File: config.mk
export PLATFORM = asap7
export DESIGN_NAME = regfile_writeback
export DESIGN_NICKNAME = d
export VERILOG_FILES = /design/src/rtl/regfile_writeback.sv
export SDC_FILE = /design/constraint.sdc
export NUM_CORES = 1
export LEC_CHECK = 0
export ABC_AREA = 1
export BUFFER_PORTS_ARGS = -buffer_cell BUFx4_ASAP7_75t_R
export CAP_MARGIN = 10
export CORE_MARGIN = 1.2
export CORE_UTILIZATION = 40
export CORNER = BC
export CTS_CLUSTER_SIZE = 10
export DETAILED_ROUTE_END_ITERATION = 10
export PLACE_DENSITY = 0.59
export RECOVER_POWER = 50
export SETUP_SLACK_MARGIN = 2.0
export SLEW_MARGIN = 0
export SYNTH_ARGS = -nofsm -noshare
export SYNTH_HDL_FRONTEND = slang
export SYNTH_SLANG_ARGS = --single-unit
File: constraint.sdc
# times in ps, capacitances in fF
create_clock -name clk -period 370 [get_ports clk]
set_input_delay 55.5 -clock clk [delete_from_list [all_inputs] [get_ports clk]]
set_output_delay 55.5 -clock clk [all_outputs]
set_load 2 [all_outputs]
File: src/rtl/regfile_writeback.sv
// ---------------------------------------------------------------------------
// regfile_writeback: aligns MEM-stage results into a small FIFO and drains them
// into the register-file write port, with forwarding of the newest pending write.
// Revision: 1.0
// ---------------------------------------------------------------------------
`default_nettype none

module regfile_writeback #(
  parameter int XLEN  = 32,
  parameter int DEPTH = 2
) (
  input  logic            clk,
  input  logic            rst_n,
  input  logic            in_valid,
  output logic            in_ready,
  input  logic [4:0]      in_rd,
  input  logic            in_wen,
  input  logic [2:0]      in_kind,
  input  logic [1:0]      in_off,
  input  logic [XLEN-1:0] in_data,
  input  logic            wb_stall,
  output logic            regWEn,
  output logic [4:0]      addrD,
  output logic [XLEN-1:0] dataD,
  output logic            fwd_valid,
  output logic [4:0]      fwd_addr,
  output logic [XLEN-1:0] fwd_data,
  output logic [31:0]     retire_cnt
);

  localparam int PW = $clog2(DEPTH);
  localparam int CW = $clog2(DEPTH + 1);
  localparam logic [CW-1:0] OCC_ONE  = CW'(1);
  localparam logic [CW-1:0] OCC_LAST = CW'(DEPTH - 1);

  typedef enum logic [1:0] {EMPTY = 2'd0, PARTIAL = 2'd1, FULL = 2'd2} state_t;

  state_t          state, state_nx;
  logic [PW-1:0]   wptr, rptr, newest;
  logic [CW-1:0]   occ;
  logic [4:0]      rd_mem   [DEPTH];
  logic [XLEN-1:0] data_mem [DEPTH];

  logic            push, pop;
  logic [7:0]      byte_sel;
  logic [15:0]     half_sel;
  logic [XLEN-1:0] aligned;

  assign in_ready = (state != FULL);
  // Writes that can never reach the register file never occupy a slot.
  assign push     = in_valid && in_ready && in_wen && (in_rd != 5'd0);
  assign pop      = !wb_stall && (state != EMPTY);
  assign newest   = wptr - PW'(1);

  always_comb begin
    byte_sel = in_data[{in_off, 3'b000} +: 8];
    half_sel = in_data[{in_off[1], 4'b0000} +: 16];
    aligned  = in_data;
    case (in_kind)
      3'd1:    aligned = {{(XLEN-8){byte_sel[7]}}, byte_sel};
      3'd2:    aligned = {{(XLEN-16){half_sel[15]}}, half_sel};
      3'd4:    aligned = {{(XLEN-8){1'b0}}, byte_sel};
      3'd5:    aligned = {{(XLEN-16){1'b0}}, half_sel};
      default: aligned = in_data;
    endcase
  end

  always_ff @(posedge clk) begin
    if (push) begin
      rd_mem[wptr]   <= in_rd;
      data_mem[wptr] <= aligned;
    end
  end

  always_ff @(posedge clk or negedge rst_n) begin
    if (!rst_n) begin
      state      <= EMPTY;
      wptr       <= '0;
      rptr       <= '0;
      occ        <= '0;
      regWEn     <= 1'b0;
      addrD      <= '0;
      dataD      <= '0;
      retire_cnt <= '0;
    end else begin
      state  <= state_nx;
      regWEn <= pop;
      if (push) wptr <= wptr + PW'(1);
      if (pop) begin
        rptr       <= rptr + PW'(1);
        addrD      <= rd_mem[rptr];
        dataD      <= data_mem[rptr];
        retire_cnt <= retire_cnt + 32'd1;
      end
      if (push && !pop)      occ <= occ + OCC_ONE;
      else if (pop && !push) occ <= occ - OCC_ONE;
    end
  end

  always_comb begin
    state_nx = state;
    case (state)
      EMPTY:   if (push) state_nx = PARTIAL;
      PARTIAL: begin
        if (push && !pop && occ == OCC_LAST)     state_nx = FULL;
        else if (pop && !push && occ == OCC_ONE) state_nx = EMPTY;
      end
      FULL:    if (pop) state_nx = PARTIAL;
      default: state_nx = EMPTY;
    endcase
  end

  // Buffered entries are younger than whatever sits in the output register.
  always_comb begin
    fwd_valid = 1'b0;
    fwd_addr  = '0;
    fwd_data  = '0;
    if (state != EMPTY) begin
      fwd_valid = 1'b1;
      fwd_addr  = rd_mem[newest];
      fwd_data  = data_mem[newest];
    end else if (regWEn) begin
      fwd_valid = 1'b1;
      fwd_addr  = addrD;
      fwd_data  = dataD;
    end
  end

endmodule

`default_nettype wire

==> impl_metrics.env, run 1 <==
export IMPL_outcome="complete, but fails checks"
export IMPL_violations="max-slew violations"
export IMPL_drtPass1Iterations=3
export IMPL_dp_slack_ps=97.31
export IMPL_synth_adder_area_share_pct=0
export IMPL_syn_area_um2=134.7
export IMPL_worstMarginPinSlew_ps=333.3
export IMPL_num_rows=67
export IMPL_arrival_ps=265
export IMPL_cts_tree="done"
export IMPL_synth_cells=1100
export IMPL_drc=0
export IMPL_initial_core_util_pct=40.67
export IMPL_reg2reg_from="state[1]$_DFFE_PN0P_"
export IMPL_place_congestion=0.5480
export IMPL_hold_depth=2
export IMPL_min_from="in_rd[2]"
export IMPL_critPathLaunchType="flip-flop"
export IMPL_fin_tns_setup_ps=0
export IMPL_mostFrequentLayoutCells="NOR2x1 (193), AO21x1 (173), BUFx4 (155)"
export IMPL_r2r_end="data_mem[0][25]$_DFFE_PP_"
export IMPL_grt_use_total_pct=8.256
export IMPL_path_class="reg -> out"
export IMPL_cp_end_kind="output pin"
export IMPL_rr_worst_depth=8
export IMPL_grt_ovfl_total=0
export IMPL_portBuffers=155
export IMPL_fin_skew_ps=4.839
export IMPL_numClockSinks=150
export IMPL_wl_m3_um=1340
export IMPL_maxCapViolCount=0
export IMPL_seq_area_frac_synth_pct=37.41
export IMPL_synth_comb_area_leader="simple AND/OR/NAND/NOR gates"
export IMPL_io_pin_count=156
export IMPL_die_area_um2=430.6
export IMPL_synth_distinct_cells=30
export IMPL_fmax_mhz=3121
export IMPL_grt_pass1_vias=8592
export IMPL_avgSynthCellArea_um2=0.1224
export IMPL_hold_viol_final=0
export IMPL_reg2reg_slack_ps=94
export IMPL_dpl_hpwl_um=2230
export IMPL_synth_xor_xnor_area_share_pct=2.739
export IMPL_viasPerCell=6.503
export IMPL_htreeDepth=4
export IMPL_die_x_um=20.75
export IMPL_cts_repair_resized=0
export IMPL_crit_required_ps=315
export IMPL_vdd_drop_max_mv=6.576
export IMPL_slew_violations=53
export IMPL_syn2layout_area_growth_pct=18.21
export IMPL_yosys_area_share_simple_pct=30.96
export IMPL_clk_path_buf_depth=2
export IMPL_vias=9423
export IMPL_p_per_area_nw_per_um2=24250
export IMPL_antenna_left=0
export IMPL_drive_gt1_share_pct=23.27
export IMPL_grt_max_degree=77
export IMPL_finalWorstSetupSlack_ps=49.62
export IMPL_first_iter_violations=135
export IMPL_dieHeight_um=20.75
export IMPL_timing_slew_headroom_pct=-4.167
export IMPL_setup_viol=0
export IMPL_grt_pass1_wl_um=4556
export IMPL_cts_made_buffers=17
export IMPL_cts_root_buf="BUFx4"
export IMPL_mostFrequentLayoutCell="NOR2x1"
export IMPL_ys_seq_elements=150
export IMPL_period_share_pct=86.59
export IMPL_nets=1349
export IMPL_min_to="rd_mem[1][2]$_DFFE_PP_"
export IMPL_top_layer_used="M5"
export IMPL_coreArea_um2=331.2
export IMPL_wl_m4_um=194
export IMPL_min_path_type="in -> reg"
export IMPL_cts_hold_buf=0
export IMPL_p_leak_nw=89.60
export IMPL_post_cts_setup_buffers=0
export IMPL_yosysWarningCount=1
export IMPL_clk_latency_ps=64
export IMPL_crit_fanout=37
export IMPL_synth_compound_area_share_pct=20.43
export IMPL_fin_crit_ps=320.4
export IMPL_grt_setup_unrepaired="no"
export IMPL_wl_um=2929
export IMPL_m2Wirelength_um=1329
export IMPL_wire_per_inst_um=2.021
export IMPL_clk_pin_slew_ps=13
export IMPL_antenna_cells=0
[synth_stat cells (all sizes together)]
| cell | count | area [µm²] |
|---|---|---|
| OA21 | 5 | 0.5103 |
| DFFASRHQN | 76 | 28.81 |
| AOI22 | 1 | 0.1458 |
| NOR3 | 21 | 3.368 |
| DFFHQN | 74 | 21.58 |
| OAI21 | 32 | 3.732 |
| AND2 | 67 | 5.861 |
| BUF | 60 | 4.797 |
| INV | 147 | 6.561 |
| XOR2 | 21 | 3.368 |
| AOI211 | 1 | 0.1750 |
| OR4 | 1 | 0.1021 |
| AOI21 | 67 | 7.815 |
| AND4 | 2 | 0.2041 |
| OR3 | 1 | 0.08748 |
| AO21 | 173 | 15.13 |
| NAND3 | 15 | 2.537 |
| XNOR2 | 2 | 0.3208 |
| AND3 | 55 | 4.928 |
| NAND2 | 83 | 7.377 |
| NOR2 | 195 | 17.23 |
| TIEHI | 1 | 0.04374 |
[registers in the layout, summed over array words and instances, names as in the netlist, 2 cells and up]
name / count
state: 2
addrD: 5
data_mem: 64
dataD: 32
retire_cnt: 32
rd_mem: 10
occ: 2
[metrics by stage]
stage	utilization, %	total power [mW]	instance area, µm²	hold WS [ps]	cells
final	48.08	3.861	159.2	12.71	1449
after global routing	48.08	4.008	159.2	9.007	1449
after CTS	48.19	3.884	159.6	9.944	1449
after detailed placement	46.57	3.291	154.2	44.22	1417
after global placement	46.57	3.281	154.2	43.65	1417
after floorplan	-	2.755	138.0	38.60	1175
[logic make-up (layout without fill, tap and decap cells)]
group / count (synthesis) / in the layout
AOI/OAI and AO/OA: 279 / 279
other: 1 / 76
and+or+nand+nor: 440 / 440
buffers and inverters: 207 / 347
xor gates and xnor gates: 23 / 23
DFF: 150 / 150
[cell type report]
cell class                      count  area [µm²]
Clock inverter                     12       1.327
Tie cell                           76       3.324
Fill cell                        1880       171.9
Sequential cell                   150       50.39
Inverter                          147       6.561
Timing Repair Buffer              168       17.01
Tap cell                          134       3.907
Multi-Input combinational cell    742       72.65
Clock buffer                       20       4.039
[worst max-delay path: stages (launching register included)]
cell and delay, ps:
DFFASRHQNx1 59, AND2x2 39, INVx1 10, BUFx3 33
AO21x1 28, BUFx4 20
[how the worst max path moves through the flow]
stage                          from                        to  slack, ps  cells past startpoint
5_1_grt        state[0]$_DFFE_PN0P_              fwd_data[18]         39                      5
3_5_place_dp             in_kind[0]  data_mem[0][5]$_DFFE_PP_         97                      9
6_report       state[0]$_DFFE_PN0P_              fwd_data[18]         50                      5
3_3_place_gp             in_kind[0]  data_mem[1][1]$_DFFE_PP_         99                      9
2_1_floorplan      wptr$_DFFE_PN0P_               fwd_addr[0]        136                      6
4_1_cts        state[0]$_DFFE_PN0P_              fwd_data[20]         49                      5
[layer usage]
metal,vias up,GRT usage (%)
M7,-,0
M1,3810,-
M2,5124,20.83
M6,0,0
M5,0,1.792
M3,401,15.50
M4,88,2.296
[report_power, final]
part           leakage [nW]  switching, mW  internal, mW  total, mW
Sequential             19.6          0.218          1.00       1.22
Clock                  4.70          0.272         0.326      0.598
Combinational          65.3           1.03          1.01       2.04
Total                  89.6           1.52          2.34       3.86
Power figures use the tool's default switching activity.
==> run 2: changes to the inputs <==
--- a/config.mk
+++ b/config.mk
@@ -16,6 +16,7 @@
 export PLACE_DENSITY = 0.59
 export RECOVER_POWER = 50
 export SETUP_SLACK_MARGIN = 2.0
+export SKIP_CTS_REPAIR_TIMING = 1
 export SLEW_MARGIN = 0
 export SYNTH_ARGS = -nofsm -noshare
 export SYNTH_HDL_FRONTEND = slang
==> constraint.sdc (replaced) <==
# times in ps, capacitances in fF
create_clock -name clk -period 416 [get_ports clk]
set_input_delay 62.4 -clock clk [delete_from_list [all_inputs] [get_ports clk]]
set_output_delay 62.4 -clock clk [all_outputs]
set_load 2 [all_outputs]
==> impl_metrics.env, run 2 (same netlist as run 1, synthesis figures left out) <==
export IMPL_outcome="complete, but fails checks"
export IMPL_violations="max-slew violations"
export IMPL_arrival_ps=292
export IMPL_first_iter_violations=147
export IMPL_clk_latency_ps=64
export IMPL_nFillCells=1859
export IMPL_vdd_drop_max_mv=5.030
export IMPL_portBuffers=155
export IMPL_r2r_end="occ[0]$_DFFE_PN0P_"
export IMPL_fin_skew_ps=4.653
export IMPL_crit_required_ps=354
export IMPL_hold_depth=2
export IMPL_syn2layout_area_growth_pct=18.24
export IMPL_crit_start="state[0]$_DFFE_PN0P_"
export IMPL_min_from="in_rd[0]"
export IMPL_reg2reg_from="state[0]$_DFFE_PN0P_"
export IMPL_p_per_area_nw_per_um2=21780
export IMPL_worstMarginPinSlew_ps=320.9
export IMPL_initial_core_util_pct=40.67
export IMPL_place_congestion=0.5445
export IMPL_antenna_left=0
export IMPL_worst_hold_slack_ps=19.81
export IMPL_grt_pass1_vias=8397
export IMPL_clk_pin_slew_ps=12
export IMPL_switching_power_mw=1.336
export IMPL_fin_crit_ps=354.5
export IMPL_global_route_usage_m2_pct=21.65
export IMPL_coreArea_um2=331.2
export IMPL_cts_tree="done"
export IMPL_grt_use_m4_pct=2.413
export IMPL_grt_setup_unrepaired="no"
export IMPL_p_comb_share_pct=52.4
export IMPL_io_pin_count=156
export IMPL_grt_m3_usage_pct=14.50
export IMPL_slew_violations=5
export IMPL_p_seq_share_pct=31.4
export IMPL_post_route_util_pct=48.09
export IMPL_fin_tns_setup_ps=0
export IMPL_drtPass1Iterations=4
export IMPL_multi_input_area_um2=72.65
export IMPL_largest_register_ffs=64
export IMPL_swShare_pct=38.52
export IMPL_clockPowerShare_pct=16.2
export IMPL_critPathLaunchType="flip-flop"
export IMPL_period_share_pct=85.21
export IMPL_die_area_um2=430.6
export IMPL_mostFrequentLayoutCell="NOR2x1"
export IMPL_wl_um=2925
export IMPL_drive_gt1_share_pct=23.08
export IMPL_crit_fanout=37
export IMPL_hold_viol_final=0
export IMPL_reg2reg_slack_ps=88
export IMPL_finalPower_mw=3.469
export IMPL_grt_use_total_pct=8.227
export IMPL_maxCapViolCount=0
export IMPL_grt_pass1_wl_um=4515
export IMPL_clk_path_buf_depth=2
export IMPL_finalWorstSetupSlack_ps=61.52
export IMPL_num_rows=67
export IMPL_regMostFlops="data_mem"
export IMPL_grt_ovfl_total=0
export IMPL_die_x_um=20.75
export IMPL_fmax_mhz=2821
export IMPL_dpl_hpwl_um=2217
export IMPL_p_leak_nw=89.96
export IMPL_cp_end_kind="output pin"
export IMPL_path_class="reg -> out"
export IMPL_reg_top3="data_mem x64, dataD x32, retire_cnt x32"
export IMPL_regArea_um2=50.39
export IMPL_dieHeight_um=20.75
export IMPL_mostFrequentLayoutCells="NOR2x1 (193), AO21x1 (173), BUFx4 (155)"
export IMPL_vias=9313
export IMPL_numClockSinks=150
export IMPL_antenna_cells=0
export IMPL_htreeDepth=4
export IMPL_dp_slack_ps=134.1
export IMPL_setup_viol=0
export IMPL_grt_max_degree=83
export IMPL_wire_per_inst_um=2.021
export IMPL_min_path_type="in -> reg"
export IMPL_gr_max_usage_layer="M2"
export IMPL_rr_worst_depth=5
export IMPL_timing_slew_headroom_pct=-0.2942
export IMPL_viasPerCell=6.436
export IMPL_drc=0
export IMPL_cts_made_buffers=17
export IMPL_p_int_mw=2.132
export IMPL_nets=1347
export IMPL_cts_root_buf="BUFx4"
export IMPL_min_to="rd_mem[0][0]$_DFFE_PP_"
[run 2: cell types whose count changed in the layout (fill, tap and decap cells not counted)]
cell	change
BUFx4f	-1
BUFx24	+1
CKINVDCx5p33	-1
BUFx12	+1
INVx1	+1
INVx6	+1
BUFx3	-1
BUFx6f	+1
INVx5	-4
[run 2: worst max-delay path by stage]
stage,to,slack (ps),depth (start not counted)
after floorplan,fwd_addr[0],175,6
after global placement,fwd_data[23],134,4
after detailed placement,fwd_data[25],134,4
after CTS,fwd_data[25],65,4
after global routing,fwd_data[25],46,4
final,fwd_data[25],62,4
[run 2: power by group through the flow]
stage | Combinational (mW) | Clock, mW | Sequential (mW)
finish | 1.82 | 0.563 | 1.09
global route | 1.91 | 0.585 | 1.10
CTS | 1.83 | 0.568 | 1.09
detailed placement | 1.82 | 0 | 1.10
global placement | 1.82 | 0 | 1.10
floorplan | 1.38 | 0 | 1.07
[run 2: final cells by class]
| class | count | area share (%) |
|---|---|---|
| Sequential cell | 150 | 31.64 |
| Timing Repair Buffer | 166 | 10.62 |
| Clock buffer | 23 | 2.985 |
| Inverter | 147 | 4.120 |
| Multi-Input combinational cell | 742 | 45.62 |
| Tap cell | 134 | 2.454 |
| Clock inverter | 9 | 0.4761 |
| Tie cell | 76 | 2.087 |
[run 2: through the flow]
| stage | cell area [µm²] | instances |
|---|---|---|
| finish | 159.3 | 1447 |
| CTS | 159.6 | 1447 |
| global placement | 154.1 | 1415 |
| floorplan | 138.0 | 1175 |
| global route | 159.3 | 1447 |
| detailed placement | 154.1 | 1415 |
[run 2: routing by layer]
layer	up-vias	routed length, µm
M1	3806	-
M2	5042	1357
M3	374	1280
M4	91	211
M5	0	75
M6	0	0
M7	-	0
[run 2: critical path, stage by stage, from the launching register on]
cell,delay [ps]
DFFASRHQNx1,58
AND2x2,23
INVx1,70
AO21x1,40
BUFx4,20
